--- src/rtl/ex_wb_stage.sv ---
// Execute stage and EX/WB pipeline register for the 8-bit pipelined core.
// Owns the register file, EX forwarding and the write-through bypass on the ID read ports.
module ex_wb_stage #(
   parameter int DATA_W = 8,
   parameter int ADDR_W = 3,
   parameter int CNT_W  = 16
) (
   input  logic              Clk,
   input  logic              Reset,
   input  logic              ID_EX_Reg_Write,
   input  logic              ID_EX_ALU_OP,
   input  logic [DATA_W-1:0] ID_EX_Data1,
   input  logic [DATA_W-1:0] ID_EX_Data2,
   input  logic [ADDR_W-1:0] ID_EX_RD,
   input  logic [ADDR_W-1:0] ID_EX_RS1,
   input  logic [ADDR_W-1:0] ID_EX_RS2,
   input  logic [ADDR_W-1:0] RS1_Addr,
   input  logic [ADDR_W-1:0] RS2_Addr,
   output logic [DATA_W-1:0] RS1_Data,
   output logic [DATA_W-1:0] RS2_Data,
   output logic              EX_WB_Reg_Write,
   output logic [ADDR_W-1:0] EX_WB_RD,
   output logic [DATA_W-1:0] EX_WB_Result,
   output logic              Carry,
   output logic [CNT_W-1:0]  WB_Count
);

   localparam int DEPTH = 2 ** ADDR_W;

   logic              ex_wb_we_q;
   logic [ADDR_W-1:0] ex_wb_rd_q;
   logic [DATA_W-1:0] ex_wb_res_q;
   logic              ex_wb_carry_q;
   logic              carry_q;
   logic [CNT_W-1:0]  cnt_q;
   logic [DATA_W-1:0] rf_q [DEPTH];

   logic [DATA_W-1:0] op_a;
   logic [DATA_W-1:0] op_b;
   logic [DATA_W:0]   sum_w;
   logic [DATA_W-1:0] res_d;
   logic              carry_d;

   always_comb begin
      op_a = ID_EX_Data1;
      op_b = ID_EX_Data2;
      if (ex_wb_we_q && (ex_wb_rd_q == ID_EX_RS1)) op_a = ex_wb_res_q;
      if (ex_wb_we_q && (ex_wb_rd_q == ID_EX_RS2)) op_b = ex_wb_res_q;
   end

   // Shift amount is always the low three bits of opB, independent of DATA_W.
   always_comb begin
      sum_w   = {1'b0, op_a} + {1'b0, op_b};
      res_d   = sum_w[DATA_W-1:0];
      carry_d = sum_w[DATA_W];
      if (ID_EX_ALU_OP) begin
         res_d   = op_a << op_b[2:0];
         carry_d = 1'b0;
      end
   end

   always_ff @(posedge Clk or negedge Reset) begin
      if (!Reset) begin
         ex_wb_we_q    <= 1'b0;
         ex_wb_rd_q    <= '0;
         ex_wb_res_q   <= '0;
         ex_wb_carry_q <= 1'b0;
      end else begin
         ex_wb_we_q    <= ID_EX_Reg_Write;
         ex_wb_rd_q    <= ID_EX_RD;
         ex_wb_res_q   <= res_d;
         ex_wb_carry_q <= carry_d;
      end
   end

   // Commit of the EX/WB entry happens on the same edge that refills EX/WB.
   always_ff @(posedge Clk or negedge Reset) begin
      if (!Reset) begin
         carry_q <= 1'b0;
         cnt_q   <= '0;
         for (int i = 0; i < DEPTH; i++) rf_q[i] <= '0;
      end else if (ex_wb_we_q) begin
         carry_q           <= ex_wb_carry_q;
         cnt_q             <= cnt_q + CNT_W'(1);
         rf_q[ex_wb_rd_q]  <= ex_wb_res_q;
      end
   end

   always_comb begin
      RS1_Data = rf_q[RS1_Addr];
      if (ex_wb_we_q && (ex_wb_rd_q == RS1_Addr)) RS1_Data = ex_wb_res_q;
   end

   always_comb begin
      RS2_Data = rf_q[RS2_Addr];
      if (ex_wb_we_q && (ex_wb_rd_q == RS2_Addr)) RS2_Data = ex_wb_res_q;
   end

   assign EX_WB_Reg_Write = ex_wb_we_q;
   assign EX_WB_RD        = ex_wb_rd_q;
   assign EX_WB_Result    = ex_wb_res_q;
   assign Carry           = carry_q;
   assign WB_Count        = cnt_q;

endmodule

--- config.mk ---
export PLATFORM = asap7
export DESIGN_NAME = ex_wb_stage
export DESIGN_NICKNAME = d
export VERILOG_FILES = /design/src/rtl/ex_wb_stage.sv
export SDC_FILE = /design/constraint.sdc
export NUM_CORES = 1
export LEC_CHECK = 0
export ABC_AREA = 1
export BUFFER_PORTS_ARGS = -buffer_cell BUFx2_ASAP7_75t_R
export CORE_UTILIZATION = 51
export CORNER = BC
export DETAILED_ROUTE_END_ITERATION = 7
export PLACE_DENSITY = 0.72
export SYNTH_ARGS = -nofsm -noshare
export SYNTH_HDL_FRONTEND = slang
export SYNTH_SLANG_ARGS = --single-unit
--- constraint.sdc ---
# times in ps, capacitances in fF
create_clock -name Clk -period 360 [get_ports Clk]
set_input_delay 36 -clock Clk [delete_from_list [all_inputs] [get_ports Clk]]
set_output_delay 36 -clock Clk [all_outputs]
set_load 1 [all_outputs]
--- asap7_excerpts/config.mk ---
# Excerpt of asap7/config.mk
# A value set with ?= is a default, which the design's own settings replace.
export DONT_USE_CELLS          = *x1p*_ASAP7* *xp*_ASAP7*
export DONT_USE_CELLS          += SDF* ICG*
export MIN_ROUTING_LAYER       ?= M2
export MIN_CLK_ROUTING_LAYER   ?= M4
export MAX_ROUTING_LAYER       ?= M7
--- asap7_excerpts/tech.lef ---
# Excerpt of asap7/lef/asap7_tech_1x_201209.lef
LAYER M1
  TYPE ROUTING ;
  DIRECTION VERTICAL ;
  PITCH 0.036 ;
  WIDTH 0.018 ;
END M1
LAYER M2
  TYPE ROUTING ;
  DIRECTION HORIZONTAL ;
  WIDTH 0.018 ;
  PITCH 0.045 0.036 ;
END M2
LAYER M3
  TYPE ROUTING ;
  DIRECTION VERTICAL ;
  PITCH 0.036 ;
  WIDTH 0.018 ;
END M3
LAYER M4
  TYPE ROUTING ;
  DIRECTION HORIZONTAL ;
  PITCH 0.048 ;
  WIDTH 0.024 ;
END M4
LAYER M5
  TYPE ROUTING ;
  DIRECTION VERTICAL ;
  PITCH 0.048 ;
  WIDTH 0.024 ;
END M5
LAYER M6
  TYPE ROUTING ;
  DIRECTION HORIZONTAL ;
  PITCH 0.064 ;
  WIDTH 0.032 ;
END M6
LAYER M7
  TYPE ROUTING ;
  DIRECTION VERTICAL ;
  PITCH 0.064 ;
  WIDTH 0.032 ;
  TYPE ROUTING ;
  DIRECTION VERTICAL ;
END M7
# Excerpt of asap7/lef/asap7sc7p5t_28_R_1x_220121a.lef
SITE asap7sc7p5t
  CLASS CORE ;
  SIZE 0.054 BY 0.270 ;
END asap7sc7p5t
--- asap7_excerpts/setRC.tcl ---
# Excerpt of asap7/setRC.tcl
# kohm/um and fF/um, for estimates until the routed wires are extracted.
set_layer_rc -layer M2 -resistance 4.62311E-02 -capacitance 1.84542E-01
set_layer_rc -layer M3 -resistance 3.63251E-02 -capacitance 1.53955E-01
set_layer_rc -layer M4 -resistance 2.03083E-02 -capacitance 1.89434E-01
set_layer_rc -layer M5 -resistance 1.93005E-02 -capacitance 1.71593E-01
set_layer_rc -layer M6 -resistance 1.18619E-02 -capacitance 1.76146E-01
set_layer_rc -layer M7 -resistance 1.25311E-02 -capacitance 1.47030E-01
set_wire_rc -signal -resistance 3.23151E-02 -capacitance 1.73323E-01
set_wire_rc -clock -resistance 5.13971E-02 -capacitance 1.44549E-01
--- asap7_excerpts/cells.lib ---
/* An excerpt, not the whole library; the values are those that the flow read. It holds, for a
   selection of cell families, the type with the most instances after synthesis of run 1. Some cells
   of the worst setup path after layout of run 1 are included. Some of that path's arcs have their
   delay table, with only the index points near the path's slews and loads. Where several tables fit
   an arc's edges, the slowest sets its delay; tables that set no delay on this path are left out.
   Units and nominal conditions, the same in each file, are given once. Everything else is left out.
   */
/* asap7/lib/NLDM/asap7sc7p5t_AO_RVT_FF_nldm_211120.lib.gz */
library (asap7sc7p5t_AO_RVT_FF_nldm_211120) {
  delay_model : table_lookup;
  capacitive_load_unit (1,ff);
  leakage_power_unit : "1pW";
  time_unit : "1ps";
  voltage_unit : "1V";
  nom_temperature : 0;
  nom_voltage : 0.77;
  operating_conditions (PVT_0P77V_0C) {
    process : 1;
    temperature : 0;
    voltage : 0.77;
  }
  lu_table_template (delay_template_7x7_x1) {
    variable_1 : input_net_transition;
    variable_2 : total_output_net_capacitance;
  }
  cell (AO21x1_ASAP7_75t_R) {
    area : 0.08748;
    leakage_power () {
      value : 82.0151;
    }
    pin (Y) {
      direction : output;
      function : "(A1 * A2) + (B)";
      timing () {
        related_pin : "A2";
        timing_sense : positive_unate;
        timing_type : combinational;
        cell_fall (delay_template_7x7_x1) {
          index_1 ("10, 20, 40, 80");
          index_2 ("0.72, 1.44, 2.88");
          values ( \
            "14.8948, 17.0571, 20.8193", \
            "17.4909, 19.6835, 23.4778", \
            "21.1703, 23.4258, 27.2584", \
            "26.5069, 28.8672, 32.8303" \
          );
        }
      }
    }
    pin (A1) {
      direction : input;
      capacitance : 0.620008;
    }
    pin (A2) {
      direction : input;
      capacitance : 0.634173;
    }
    pin (B) {
      direction : input;
      capacitance : 0.634463;
    }
  }
}
/* asap7/lib/NLDM/asap7sc7p5t_INVBUF_RVT_FF_nldm_220122.lib.gz */
library (asap7sc7p5t_INVBUF_RVT_FF_nldm_211120) {
  lu_table_template (delay_template_7x7_x1) {
    variable_1 : input_net_transition;
    variable_2 : total_output_net_capacitance;
  }
  cell (INVx1_ASAP7_75t_R) {
    area : 0.04374;
    pin (Y) {
      direction : output;
      function : "!A";
      timing () {
        related_pin : "A";
        timing_sense : negative_unate;
        timing_type : combinational;
        cell_fall (delay_template_7x7_x1) {
          index_1 ("40, 80");
          index_2 ("2.88, 5.76");
          values ( \
            "18.6943, 27.2499", \
            "24.021, 35.6269" \
          );
        }
      }
    }
    pin (A) {
      direction : input;
      capacitance : 0.683716;
    }
  }
}
/* asap7/lib/NLDM/asap7sc7p5t_OA_RVT_FF_nldm_211120.lib.gz */
library (asap7sc7p5t_OA_RVT_FF_nldm_211120) {
  lu_table_template (delay_template_7x7_x1) {
    variable_1 : input_net_transition;
    variable_2 : total_output_net_capacitance;
  }
  cell (OAI21x1_ASAP7_75t_R) {
    area : 0.11664;
    pin (Y) {
      direction : output;
      function : "(!A1 * !A2) + (!B)";
      timing () {
        related_pin : "B";
        timing_sense : negative_unate;
        timing_type : combinational;
        when : "(!A1 * A2)";
        cell_rise (delay_template_7x7_x1) {
          index_1 ("40, 80, 160");
          index_2 ("0.72, 1.44");
          values ( \
            "9.86958, 12.2873", \
            "13.2078, 16.3835", \
            "17.9193, 22.0923" \
          );
        }
      }
    }
    pin (A1) {
      direction : input;
      capacitance : 1.23921;
    }
    pin (A2) {
      direction : input;
      capacitance : 1.07892;
    }
    pin (B) {
      direction : input;
      capacitance : 1.37889;
    }
  }
}
/* asap7/lib/NLDM/asap7sc7p5t_SIMPLE_RVT_FF_nldm_211120.lib.gz */
library (asap7sc7p5t_SIMPLE_RVT_FF_nldm_250407) {
  lu_table_template (delay_template_7x7) {
    variable_1 : input_net_transition;
    variable_2 : total_output_net_capacitance;
  }
  cell (NAND2x1_ASAP7_75t_R) {
    area : 0.08748;
    cell_leakage_power : 73.0228;
    leakage_power () {
      value : 73.0228;
    }
    pin (Y) {
      direction : output;
      function : "(!A) + (!B)";
    }
    pin (A) {
      direction : input;
      capacitance : 1.07898;
    }
    pin (B) {
      direction : input;
      capacitance : 1.08055;
    }
  }
  cell (NOR2x1_ASAP7_75t_R) {
    area : 0.08748;
    cell_leakage_power : 45.8729;
    leakage_power () {
      value : 45.8729;
    }
    pin (Y) {
      direction : output;
      function : "(!A * !B)";
    }
    pin (A) {
      direction : input;
      capacitance : 1.08944;
    }
    pin (B) {
      direction : input;
      capacitance : 1.10419;
    }
  }
  cell (OR4x1_ASAP7_75t_R) {
    area : 0.10206;
    pin (Y) {
      direction : output;
      function : "(A) + (B) + (C) + (D)";
      timing () {
        related_pin : "D";
        timing_sense : positive_unate;
        timing_type : combinational;
        cell_fall (delay_template_7x7) {
          index_1 ("5, 10");
          index_2 ("11.52, 23.04");
          values ( \
            "55.1036, 82.0395", \
            "55.8902, 82.8226" \
          );
        }
      }
    }
    pin (A) {
      direction : input;
      capacitance : 0.65693;
    }
    pin (B) {
      direction : input;
      capacitance : 0.613645;
    }
    pin (C) {
      direction : input;
      capacitance : 0.612334;
    }
    pin (D) {
      direction : input;
      capacitance : 0.630443;
    }
  }
}
/* asap7/lib/NLDM/asap7sc7p5t_SEQ_RVT_FF_nldm_220123.lib */
library (asap7sc7p5t_SEQ_RVT_FF_nldm_220123) {
  lu_table_template (delay_template_7x7) {
    variable_1 : input_net_transition;
    variable_2 : total_output_net_capacitance;
  }
  cell (DFFASRHQNx1_ASAP7_75t_R) {
    area : 0.37908;
    leakage_power () {
      value : 190.671;
    }
    pin (QN) {
      direction : output;
      function : "IQN";
      timing () {
        related_pin : "CLK";
        timing_sense : non_unate;
        timing_type : rising_edge;
        cell_rise (delay_template_7x7) {
          index_1 ("20, 40");
          index_2 ("5.76, 11.52");
          values ( \
            "60.2201, 76.7139", \
            "64.1477, 80.6348" \
          );
        }
      }
    }
    pin (CLK) {
      direction : input;
      capacitance : 0.503152;
    }
    pin (D) {
      direction : input;
      capacitance : 0.623429;
    }
    pin (RESETN) {
      direction : input;
      capacitance : 0.802909;
    }
    pin (SETN) {
      direction : input;
      capacitance : 1.16446;
    }
    ff (IQN,IQNN) {
      clear : "!SETN";
      clocked_on : "CLK";
      next_state : "!D";
      preset : "!RESETN";
    }
  }
}
After elaboration in Yosys (flattened, before gate mapping)
Cells that the tools add are included.
{"block": "word_totals", "register_bits": 94, "out_inout_bits": 45}
{"block": "classes", "add_sub_neg": 2, "order_cmp": 4, "n_eq_ne": 4, "n_shift": 1, "mux": 15, "bitwise": 3, "n_reduce_logical": 5}
{"op": "$mux W8", "n": 10}
{"op": "$bwmux W64", "n": 1}
{"op": "$bmux W8 S3", "n": 2}
{"op": "$demux W8 S3", "n": 1}
{"op": "$add A16 B1 Y16 const B", "n": 1}
{"op": "$eq A3 B3 Y1", "n": 4}
{"op": "$ge A4 B4 Y1 const B", "n": 3}
{"op": "$not A3 Y4", "n": 3}
{"op": "$add A8 B8 Y9", "n": 1}
{"op": "$shl A8 B3 Y8", "n": 1}
{"op": "$logic_and A1 B1 Y1", "n": 5}
{"op": "$lt A4 B1 Y1 const B", "n": 1}
{"op": "$mux W1", "n": 1}

Longest topological paths before layout
Gate-level depths: netlist of run 1.
{"block": "depth", "depth_word": 6, "mapped_depth": 15, "ltp_nobuf": 14}

Worst setup path after synthesis of run 1
OpenSTA, ideal clock, no wires.
{"block": "synth_timing", "path_kind": "register to register", "from": "register ex_wb_rd_q[2] (netlist: EX_WB_RD[2])", "to": "register ex_wb_res_q[4] (netlist: EX_WB_Result[4])", "setup_time_ps": 14.8, "arrival_ps": 275.8, "required_ps": 345.2, "setup_slack_ps": 69.5, "path_stages_with_launch": 13, "n_path_buf": 1, "period_less_slack_ps": 290.5, "path_cell_list": "DFFASRHQNx1 > BUFx6f > XOR2x1 > NAND2x2 > NOR2x2 > AOI21x1 > INVx5 > FAx1 > INVx1 > NOR2x1 > OAI21x1 > XOR2x2 > AO21x1"}
{"block": "synth_between", "elab_chain_cells": 5, "elab_cells_between_ends": 9}
{"element": "start: declaration", "line_no": "31", "text": "logic [ADDR_W-1:0] ex_wb_rd_q;"}
{"element": "start signal: assignment", "line_no": "65", "text": "ex_wb_rd_q <= '0;"}
{"element": "start signal: assignment", "line_no": "70", "text": "ex_wb_rd_q <= ID_EX_RD;"}
{"element": "$eq A3 B3 Y1, on equally long branches", "line_no": "47, 48"}
{"element": "$logic_and A1 B1 Y1, on equally long branches", "line_no": "47, 48"}
{"element": "$mux W8, on equally long branches", "line_no": "47, 48"}
{"element": "$add A8 B8 Y9 / $shl A8 B3 Y8 (equally long branches)", "line_no": "53, 57"}
{"element": "$mux W8 (*)", "line_no": "56", "text": "if (ID_EX_ALU_OP) begin"}
{"element": "named net res_d[4]", "line_no": "41", "text": "logic [DATA_W-1:0] res_d;"}
{"element": "end signal: assignment", "line_no": "71", "text": "ex_wb_res_q <= res_d;"}
{"element": "end: declaration", "line_no": "32", "text": "logic [DATA_W-1:0] ex_wb_res_q;"}
The timed path passes the listed nets; every way through them passes the cells marked *.
A chain may end at the register's enable or synchronous reset.

Worst setup path in the final report of run 1
{"block": "layout_timing", "from": "register ex_wb_rd_q[1] (netlist: EX_WB_RD[1])", "to": "output RS1_Data[4]"}
{"block": "layout_between", "elab_chain_cells": 3}
{"element": "$eq A3 B3 Y1", "line_no": "91", "text": "if (ex_wb_we_q && (ex_wb_rd_q == RS1_Addr)) RS1_Data = ex_wb_res_q;"}
{"element": "$logic_and A1 B1 Y1", "line_no": "91"}
{"element": "$mux W8", "line_no": "91"}
{"element": "end: declaration", "line_no": "19", "text": "output logic [DATA_W-1:0] RS1_Data,"}
Every way passes these cells.

Use of the excerpt's cells after synthesis of run 1
{"lib_cell": "AO21x1", "n": 225, "total_area_um2": 19.683}
{"lib_cell": "NOR2x1", "n": 107, "total_area_um2": 9.360}
{"lib_cell": "DFFASRHQNx1", "n": 94, "total_area_um2": 35.634}
{"lib_cell": "NAND2x1", "n": 78, "total_area_um2": 6.823}
{"lib_cell": "INVx1", "n": 53, "total_area_um2": 2.318}
{"lib_cell": "OAI21x1", "n": 28, "total_area_um2": 3.266}
{"lib_cell": "OR4x1", "n": 3, "total_area_um2": 0.306}
{"lib_cell": "types not in the excerpt (26)", "n": 187, "total_area_um2": 20.674}
{"lib_cell": "total", "n": 775, "total_area_um2": 98.065}

Cell delays on the worst setup path of the routed design of run 1
Loads are pin plus wire capacitance. Wire resistance can move a delay away from a plain table lookup.
{"block": "layout_launch", "path_kind": "register to output", "launch_clk_at_ps": 50.3}
{"lib_cell": "DFFASRHQNx1", "arc": "CLK to QN", "edge_in_out": "rise to rise", "wire_delay_in_ps": 0.0, "input_slew_ps": 23.7, "fanout": 11, "output_load_fF": 10.07, "arc_delay_ps": 72.4, "out_arrival_ps": 122.7}
{"lib_cell": "INVx1", "arc": "A to Y", "edge_in_out": "rise to fall", "wire_delay_in_ps": 1.9, "input_slew_ps": 72.1, "fanout": 6, "output_load_fF": 4.27, "arc_delay_ps": 28.1, "out_arrival_ps": 152.7}
{"lib_cell": "AO21x1", "arc": "A2 to Y", "edge_in_out": "fall to fall", "wire_delay_in_ps": 0.3, "input_slew_ps": 38.4, "fanout": 1, "output_load_fF": 0.86, "arc_delay_ps": 21.3, "out_arrival_ps": 174.3}
{"lib_cell": "OR4x1", "arc": "D to Y", "edge_in_out": "fall to fall", "wire_delay_in_ps": 0.1, "input_slew_ps": 8.7, "fanout": 16, "output_load_fF": 18.81, "arc_delay_ps": 69.3, "out_arrival_ps": 243.7}
{"lib_cell": "OAI21x1", "arc": "B to Y", "edge_in_out": "fall to rise", "wire_delay_in_ps": 6.6, "input_slew_ps": 107.5, "fanout": 1, "output_load_fF": 1.24, "arc_delay_ps": 17.3, "out_arrival_ps": 267.6}
{"lib_cell": "OAI22x1", "arc": "A1 to Y", "edge_in_out": "rise to fall", "wire_delay_in_ps": 0.1, "input_slew_ps": 24.2, "fanout": 1, "output_load_fF": 0.67, "arc_delay_ps": 11.6, "out_arrival_ps": 279.3}
{"lib_cell": "BUFx2", "arc": "A to Y", "edge_in_out": "fall to fall", "wire_delay_in_ps": 0.1, "input_slew_ps": 22.1, "fanout": 1, "output_load_fF": 1.29, "arc_delay_ps": 18.4, "out_arrival_ps": 297.7}
{"block": "layout_path_end", "arrival_ps": 297.9, "required_ps": 324.0, "setup_slack_ps": 26.1}

==> results of run 1 <==
## area by class of cell
class / instances / area [um2] / area share, %
inverters: 61 / 2.83 / 2.55
flip-flops and latches: 94 / 35.6 / 32.2
clock inverters: 7 / 1.11 / 1.00
multi-input cells: 566 / 55.5 / 50.1
clock buffers: 9 / 0.919 / 0.829
tie cells: 94 / 4.11 / 3.71
well taps: 102 / 2.97 / 2.68
repair buffers: 103 / 7.77 / 7.01
## sequential cells by signal, indices dropped and copies added, names as in the netlist
register         flops
EX_WB_Result         8
ex_wb_carry_q        1
WB_Count            16
rf_q                64
EX_WB_RD             3
EX_WB_Reg_Write      1
Carry                1
## worst max path at each step
stage / from / end
after CTS: EX_WB_RD[1] / RS1_Data[4]
final: EX_WB_RD[1] / RS1_Data[4]
after detailed placement: EX_WB_RD[2] / EX_WB_Result[4]
after global placement: EX_WB_RD[2] / EX_WB_Result[4]
after floorplan: EX_WB_RD[2] / EX_WB_Result[4]
after global routing: EX_WB_RD[1] / RS1_Data[4]
## worst max-delay path, stage by stage (launching register included)
cell,delay (ps)
DFFASRHQNx1,72
INVx1,28
AO21x1,21
OR4x1,69
OAI21x1,17
OAI22x1,12
BUFx2,18
## power breakdown
group	switching [uW]	internal, uW	total (uW)
Sequential	97.7	436	534
Combinational	274	263	536
Clock	154	75.9	230
Total	526	775	1300
## logic make-up (layout without fill, tap and decap cells)
| family | count (synthesis) | count (layout) |
|---|---|---|
| buffers and inverters | 114 | 180 |
| XOR/XNOR | 35 | 35 |
| AND/OR/NAND/NOR | 238 | 238 |
| flip-flops | 94 | 94 |
| adder cells (fa/ha/maj) | 2 | 2 |
| AO/OA/AOI/OAI | 291 | 291 |
| other | 1 | 94 |
## repair_timing
action | CTS | global route
hold endpoints to repair | 31 | 0
hold buffers | 10 | 0
setup endpoints to repair | 0 | 0
setup buffers | 0 | 0
## routing by layer
layer / routed length [um] / GRT usage (%)
M2: 806 / 26.9
M3: 1110 / 22.8
M4: 281 / 2.38
M5: 47 / 2.04
M6: 0 / 0
M7: 0 / 0
## metrics by stage
step,area [um2],instances,setup slack (ps),util [%],hold slack [ps]
floorplan,102,868,69.5,-,19.1
global placement,108,1010,56.4,56.8,37.1
detailed placement,108,1010,50.0,56.8,37.1
CTS,111,1036,27.7,58.2,4.05
global route,111,1036,14.0,58.2,2.43
finish,111,1036,26.1,58.2,5.42
## cells in the final DEF (no fill, tap or decap), drive strengths merged
cell and count:
AO21 225, BUF 112, NOR2 110, DFFASRHQN 94, TIEHI 94, NAND2 84
INV 66, OAI21 28, XOR2 25, AND3 22, AOI21 20, OAI22 11
XNOR2 10, AND2 7, NOR3 5, OR2 4, OR4 3, OA21 3
AO22 2, AO32 2, AND4 2, CKINVDC 2, MAJ 1, AND5 1
FA 1
==> results.md, run 1 <==
* Status: finished, final reports clean
* Clk sinks at 94
* Most frequent cell after synthesis: AO21x1
* Fin. Hold Viols at 0
* Synth Flop Type: DFFASRHQNx1
* Core area at 190 um2
* Worst Max-Slew Pin Slew at 124 ps
* Worst-Skew Late Latency at 50 ps
* IO Pins at 80
* R2R setup slack at 42 ps
* Slew margin rel. at 61.4%
* TNS Setup at 0 ps
* Post-cts sizing count at 0
* Synth async-reset ratio at 100%
* Synth Warn # at 1
* Area share of the largest cell type after synthesis at 36.3%
* Die outline width at 15.9 um
* Main area contributors after synthesis: DFFASRHQNx1 36%, AO21x1 20%, NOR2x1 9.5%
* Placer Congestion at 0.575
* Clock Pin Slew Worst Setup and Hold Paths at 24 ps
* Yosys top cell by area: DFFASRHQNx1
* Final worst path period need at 334 ps
* Fillers at 1058
* Maximum VDD drop at 4.44 mV
* First-pass GRT wire length at 3470 um
* Area growth, synth to finish at 13.0%
* WHS Path Cells at 3
* Design Power at 1300 uW
* Critical path peak fanout at 16
* Leakage at 0.0530 uW
* Req. time, crit path at 324 ps
* Share of cells above drive strength 1 at 19.7%
* Clk buf depth at 2
* # diodes at 0
* Synth cell count leaders: 225 x AO21x1, 107 x NOR2x1, 94 x DFFASRHQNx1, 78 x NAND2x1, 53 x INVx1
* Drt initial violations at 191
* PortBufs at 79
* Setup Viol. Count Final at 0
* # rows at 51
* # DRC at 0
* Largest net degree at the start of global routing at 50
* Final worst-path cycle share at 92.7%
* DR WL/cell at 2.16 um
* Fin nets at 965
* Startpoint Class: register
* Initial core utilization at 51.5%
* Slew Viols, Final at 0
* Syn Inst Count at 775
* CTS tree: done
* Flop and latch count out of synthesis at 94
* Synth unique cells at 33
* RSZ-0062 raised after global routing: no
* MaxCap Viol Count at 0
* Reg2Reg Depth at 14
* CTS Buf Count at 9
* Vias in the first global route at 6551
* XOR/XNOR share of the synthesized area at 5.75%
* Max Fclk at 3.00 GHz
* Die area at 252 um2
* Pwr dens at 11700 mW/mm2
* Hold Path Class: in2reg
* Mapped Avg Cell Area at 0.127 um2
* Die Height at 15.9 um
* Via-per-instance ratio at 7.00
* Largest family of logic cells by synthesized area: compound AO/OA/AOI/OAI gates
* Htree depth at 3
* Mapped cell area at 98.1 um2
* Vias at 7249
* Post-Route WL at 2240 um
* Total GRT Usage at 11.1%
* Hold path start: ID_EX_RD[1]
* Reg2Reg Capture Point: EX_WB_Result[4]
* Clock skew at 3.83 ps
* Post-synthesis sequential area ratio at 36.3%
* Detail Route Antenna Nets at 0
* Reg2reg start: EX_WB_RD[2]
* Dpl hpwl at 1630 um
* Critical path class: reg2out
* Adder-cell area share of the yosys netlist at 0.342%
* Crit path DAT at 298 ps
* Clk root buf: BUFx4
* WHS Endpoint: EX_WB_RD[1]
* Post-synthesis compound-gate area fraction at 28.2%
* CP Capture Type: output pin
* TritonRoute pass-1 iters at 4
* Global route overflow at 0
* Simple-Gate Fraction of Synth Area at 22.2%
No activity file was read; power rests on OpenSTA's default activity.
==> inputs of run 2 (changes only) <==
- clock period: 360 -> 410 ps (I/O delays scaled with it)
==> results.md, run 2 (synthesized netlist as in run 1, its figures left out) <==
* Req. time, crit path at 369 ps (was 324 ps)
* Clock skew at 3.38 ps (was 3.83 ps)
* Final worst-path cycle share at 83.4%
* PortBufs at 79 (unchanged)
* TritonRoute pass-1 iters at 4 (unchanged)
* Setup Viol. Count Final at 0 (unchanged)
* Pwr dens at 10400 mW/mm2 (was 11700 mW/mm2)
* Commonest non-fill, non-tap cells in the layout: 225 x AO21x1, 107 x NOR2x1, 94 x DFFASRHQNx1, 94 x TIEHIx1, 91 x BUFx2 (was 225 x AO21x1, 107 x NOR2x1, 94 x DFFASRHQNx1, 94 x TIEHIx1, 89 x BUFx2)
* Critical path class: reg2out (unchanged)
* DR WL/cell at 2.17 um (was 2.16 um)
* Post-Route WL at 2240 um (about the same)
* Fin nets at 960 (was 965)
* Max reg flops at 64 (unchanged)
* Die outline width at 15.9 um (unchanged)
* Post-CTS Setup Inserts at 0 (unchanged)
* Share of cells above drive strength 1 at 19.2% (was 19.7%)
* Post-Place Cell Area at 108 um2 (about the same)
* Slew Viols, Final at 0 (unchanged)
* Hold Path Class: in2async (was in2reg)
* Fin. Hold Viols at 0 (unchanged)
* Drt initial violations at 131 (was 191)
* Vias in the first global route at 6484 (was 6551)
* Commonest non-fill, non-tap cell in the layout: AO21x1 (unchanged)
* # DRC at 0 (unchanged)
* Clk sinks at 94 (unchanged)
* CTS tree: done (unchanged)
* MaxCap Viol Count at 0 (unchanged)
* Dpl hpwl at 1580 um (was 1630 um)
* Largest net degree at the start of global routing at 95 (was 50)
* Max stage delay cell, worst path: DFFASRHQNx1 (unchanged)
* IO Pins at 80 (unchanged)
* Fillers at 1105 (was 1058)
* Final worst path period need at 342 ps
* Clk buf depth at 2 (unchanged)
* Slew margin rel. at 44.9% (was 61.4%)
* Core area at 190 um2 (unchanged)
* M2 wire length at 801 um (was 806 um)
* Max Fclk at 2.92 GHz
* Worst Max-Slew Pin Slew at 176 ps (was 124 ps)
* Placer Congestion at 0.573 (was 0.575)
* # rows at 51 (unchanged)
* Clock Pin Slew Worst Setup and Hold Paths at 21 ps (was 24 ps)
* Detail Route Antenna Nets at 0 (unchanged)
* Die Height at 15.9 um (unchanged)
* Startpoint Class: register (unchanged)
* Htree depth at 3 (unchanged)
* Routed wl M4 at 301 um (was 281 um)
* Global route overflow at 0 (unchanged)
* Worst-path cell chain: INVx1 > AO22x1 > OR4x1 > OAI21x1 > OAI22x1 > BUFx2 (was INVx1 > AO21x1 > OR4x1 > OAI21x1 > OAI22x1 > BUFx2)
* Reg2Reg Depth at 12 (was 14)
* # diodes at 0 (unchanged)
* Vias at 7347 (was 7249)
* Worst path max stage delay at 73 ps (was 72 ps)
* TNS Setup at 0 ps (unchanged)
* Area growth, synth to finish at 12.2% (was 13.0%)
* Clk root buf: BUFx4 (unchanged)
* Critical path peak fanout at 16 (unchanged)
* CTS Buf Count at 9 (unchanged)
* Post-cts sizing count at 0 (unchanged)
* Maximum VDD drop at 3.34 mV (was 4.44 mV)
* Post-route cell area at 110 um2 (was 111 um2)
* M3 wire len at 1090 um (was 1110 um)
* Final Util at 57.8% (was 58.2%)
* Largest register by flop count: rf_q (unchanged)
* Initial core utilization at 51.5% (unchanged)
* Crit path DAT at 301 ps (was 298 ps)
* Status: finished, final reports clean (unchanged)
* Leakage at 0.0527 uW (was 0.0530 uW)
* First-pass GRT wire length at 3450 um (was 3470 um)
* Die area at 252 um2 (unchanged)
* CP Capture Type: output pin (unchanged)
* CTS Hold Bufs at 7 (was 10)
* Worst-Skew Late Latency at 49 ps (was 50 ps)
* Via-per-instance ratio at 7.13 (was 7.00)
* Total GRT Usage at 11.0% (was 11.1%)
* RSZ-0062 raised after global routing: no (unchanged)
* Hold slack at 10.7 ps (was 5.42 ps)
## run 2: cell count changes in the layout (fill, tap and decap cells not counted), sizes merged
cell,before,now
CKINVDC,2,0
INV,66,63
BUF,112,111
## run 2: worst max-delay path, delay by kind of cell (launching register included)
family	cells	cell delay (ps)
flip-flops	1	73
AND/OR/NAND/NOR	1	69
AO/OA/AOI/OAI	3	56
buffers and inverters	2	48
## run 2: metrics by stage
| stage | std cells | setup WS [ps] | total power [uW] |
|---|---|---|---|
| global route | 1030 | 58.0 | 1190 |
| CTS | 1027 | 69.6 | 1150 |
| finish | 1030 | 68.1 | 1150 |
| floorplan | 868 | 119 | 852 |
| detailed placement | 1005 | 81.6 | 944 |
| global placement | 1005 | 84.3 | 942 |
## run 2: layout make-up
type,count,area (um2),share of cell area [%]
Timing Repair Buffer,98,7.33,6.67
Sequential cell,94,35.6,32.4
Inverter,61,2.83,2.57
Clock inverter,2,0.190,0.172
Tap cell,102,2.97,2.70
Tie cell,94,4.11,3.74
Clock buffer,13,1.47,1.34
Multi-Input combinational cell,566,55.5,50.4
## run 2: per-layer routing
metal  global-route usage, %  part of all wire [%]  up-vias
M7                         0                     0        -
M6                         0                     0        0
M5                      1.96                   2.1        0
M4                      3.07                    13       51
M3                      22.1                    49      519
M2                      26.9                    36     4017
M1                         -                     -     2760
## run 2: worst paths after layout
kind                               start         endpoint  slack [ps]
setup / recovery             EX_WB_RD[2]      RS1_Data[4]          68
hold / removal                     Reset      WB_Count[9]          11
setup reg to reg             EX_WB_RD[1]  EX_WB_Result[4]          75
hold reg to reg            ex_wb_carry_q            Carry          47
max in group asynchronous          Reset          rf_q[6]         339
min in group Clk             ID_EX_RD[2]      EX_WB_RD[2]          13
## run 2: power breakdown
part	switching [uW]	internal, uW
Clock	117	89.6
Combinational	240	229
Sequential	86.6	384
Total	443	702
==> inputs of run 3 (changes only) <==
- PLACE_DENSITY: 0.72 -> 0.75
- clock period: 410 -> 295 ps (I/O delays scaled with it)
==> results.md, run 3 (synthesized netlist as in run 1, its figures left out) <==
* Status: finished, final reports clean (unchanged)
* Clk buf depth at 2 (unchanged)
* Reg2Reg Depth at 13 (was 12)
* Fin. Hold Viols at 0 (unchanged)
* Post-Route WL at 2200 um (was 2240 um)
* CTS Buf Count at 9 (unchanged)
* PortBufs at 79 (unchanged)
* # diodes at 0 (unchanged)
* IO Pins at 80 (unchanged)
* # DRC at 0 (unchanged)
* Critical Path Source: EX_WB_RD[0] (was EX_WB_RD[2])
* Clock skew at 4.71 ps (was 3.38 ps)
* First-pass GRT wire length at 3390 um (was 3450 um)
* Area growth, synth to finish at 16.6% (was 12.2%)
* Slew Viols, Final at 0 (unchanged)
* Sequential cell area at 35.6 um2 (unchanged)
* Startpoint Class: register (unchanged)
* TritonRoute pass-1 iters at 3 (was 4)
* Setup Viol. Count Final at 0 (unchanged)
* DR WL/cell at 2.06 um (was 2.17 um)
* Worst-Skew Late Latency at 51 ps (was 49 ps)
* Maximum VDD drop at 4.25 mV (was 3.34 mV)
* Clk sinks at 94 (unchanged)
* TNS Setup at 0 ps (unchanged)
* Hold Path Class: in2async (unchanged)
* Via-per-instance ratio at 6.92 (was 7.13)
* Drt initial violations at 144 (was 131)
* Worst Max-Slew Pin Slew at 120 ps (was 176 ps)
* Reg2reg start: EX_WB_RD[1] (unchanged)
* Htree depth at 3 (unchanged)
* Slew margin rel. at 62.6% (was 44.9%)
* Design Power at 1620 uW (was 1150 uW)
* MaxCap Viol Count at 0 (unchanged)
* Commonest non-fill, non-tap cells in the layout: 225 x AO21x1, 106 x NOR2x1, 94 x DFFASRHQNx1, 94 x TIEHIx1, 94 x BUFx2 (was 225 x AO21x1, 107 x NOR2x1, 94 x DFFASRHQNx1, 94 x TIEHIx1, 91 x BUFx2)
* Fillers at 1050 (was 1105)
* Core area at 190 um2 (unchanged)
* Final Util at 60.1% (was 57.8%)
* Die area at 252 um2 (unchanged)
* Initial core utilization at 51.5% (unchanged)
* Worst Setup EP: RS2_Data[7] (was RS1_Data[4])
* Die Height at 15.9 um (unchanged)
* Global route overflow at 0 (unchanged)
* Critical path class: reg2out (unchanged)
* Largest register by flop count: rf_q (unchanged)
* Critical path peak fanout at 16 (unchanged)
* Leakage at 0.0558 uW (was 0.0527 uW)
* Total GRT Usage at 10.8% (was 11.0%)
* Placer Congestion at 0.594 (was 0.573)
* Die outline width at 15.9 um (unchanged)
* Vias in the first global route at 6512 (was 6484)
* Pwr dens at 14200 mW/mm2 (was 10400 mW/mm2)
* Clock Pin Slew Worst Setup and Hold Paths at 24 ps (was 21 ps)
* Multi-input gate area at 55.6 um2 (was 55.5 um2)
* Max Fclk at 3.52 GHz
* Share of cells above drive strength 1 at 22.9% (was 19.2%)
* Largest net degree at the start of global routing at 34 (was 95)
* Dpl hpwl at 1630 um (was 1580 um)
* Clk root buf: BUFx4 (unchanged)
* Fin nets at 1000 (was 960)
* Max reg flops at 64 (unchanged)
* # rows at 51 (unchanged)
* CP Capture Type: output pin (unchanged)
* Final worst path period need at 284 ps
* Vias at 7406 (was 7347)
* Req. time, crit path at 266 ps (was 369 ps)
* Detail Route Antenna Nets at 0 (unchanged)
* Reg2Reg Capture Point: EX_WB_Result[4] (unchanged)
* CTS tree: done (unchanged)
* Final worst-path cycle share at 96.3%
* Commonest non-fill, non-tap cell in the layout: AO21x1 (unchanged)
* Crit path DAT at 254 ps (was 301 ps)
* R2R setup slack at 12 ps (was 75 ps)
==> run 3: changes by cell type in the layout (fill, tap and decap cells not counted), moves of 2 or more <==
cell	previous run	this run
BUFx3	8	40
BUFx2	91	94
CKINVDCx5p33	0	3
INVx5	2	5
BUFx4f	0	2
==> run 3: cell type report <==
class,count,area share (%)
multi-input combinational,566,48.6
sequential,94,31.2
timing repair buffer,138,9.51
tie,94,3.60
tap,102,2.60
inverter,61,2.49
clock inverter,7,1.20
clock buffer,9,0.803
==> run 3: repair_timing <==
item,in CTS,in global routing
setup buffers,3,9
pin swaps,0,2
gates resized for setup,0,5
hold buffers,14,1
endpoints found under the hold margin,37,1
endpoints found under the setup margin,6,19
==> run 3: per-layer routing <==
metal  wire length (um)  global-route usage, %  vias to the layer above
M1                    -                      -                     2841
M2                  789                   26.0                     3992
M3                 1060                   21.2                      523
M4                  295                   2.98                       50
M5                   57                   2.57                        0
M6                    0                      0                        0
M7                    0                      0                        -
==> run 3: report_power, final <==
part,internal (uW),switching [uW],leakage (uW)
clock network,95.1,196,0.00129
registers,532,118,0.0103
logic,338,342,0.0442
==> run 3: worst min path at each step <==
| stage | from | endpoint | slack, ps | cells past startpoint |
|---|---|---|---|---|
| after floorplan | Reset | Carry | 13 | 0 |
| after global placement | ID_EX_RD[1] | EX_WB_RD[1] | 31 | 1 |
| after detailed placement | ID_EX_RD[1] | EX_WB_RD[1] | 31 | 1 |
| after CTS | ID_EX_ALU_OP | ex_wb_carry_q | 0.05 | 3 |
| after global routing | Reset | WB_Count[8] | 5 | 2 |
| final | Reset | WB_Count[8] | 6 | 2 |
==> run 3: through the flow <==
| stage | area, um2 | hold slack [ps] | setup slack (ps) | instances |
|---|---|---|---|---|
| 2_1_floorplan | 102 | 12.6 | 4.45 | 868 |
| 3_3_place_gp | 110 | 30.6 | 10.9 | 1028 |
| 3_5_place_dp | 110 | 30.6 | 6.25 | 1028 |
| 4_1_cts | 113 | 0.0490 | 0.905 | 1061 |
| 5_1_grt | 114 | 4.97 | -0.326 | 1071 |
| 6_report | 114 | 5.71 | 11.0 | 1071 |
==> run 3: critical path, stage by stage (launching register included) <==
cell,delay (ps)
DFFASRHQNx1,53
BUFx3,20
INVx1,14
AO21x1,20
OR4x1,25
BUFx4f,26
OAI21x1,12
OAI22x1,14
BUFx2,17
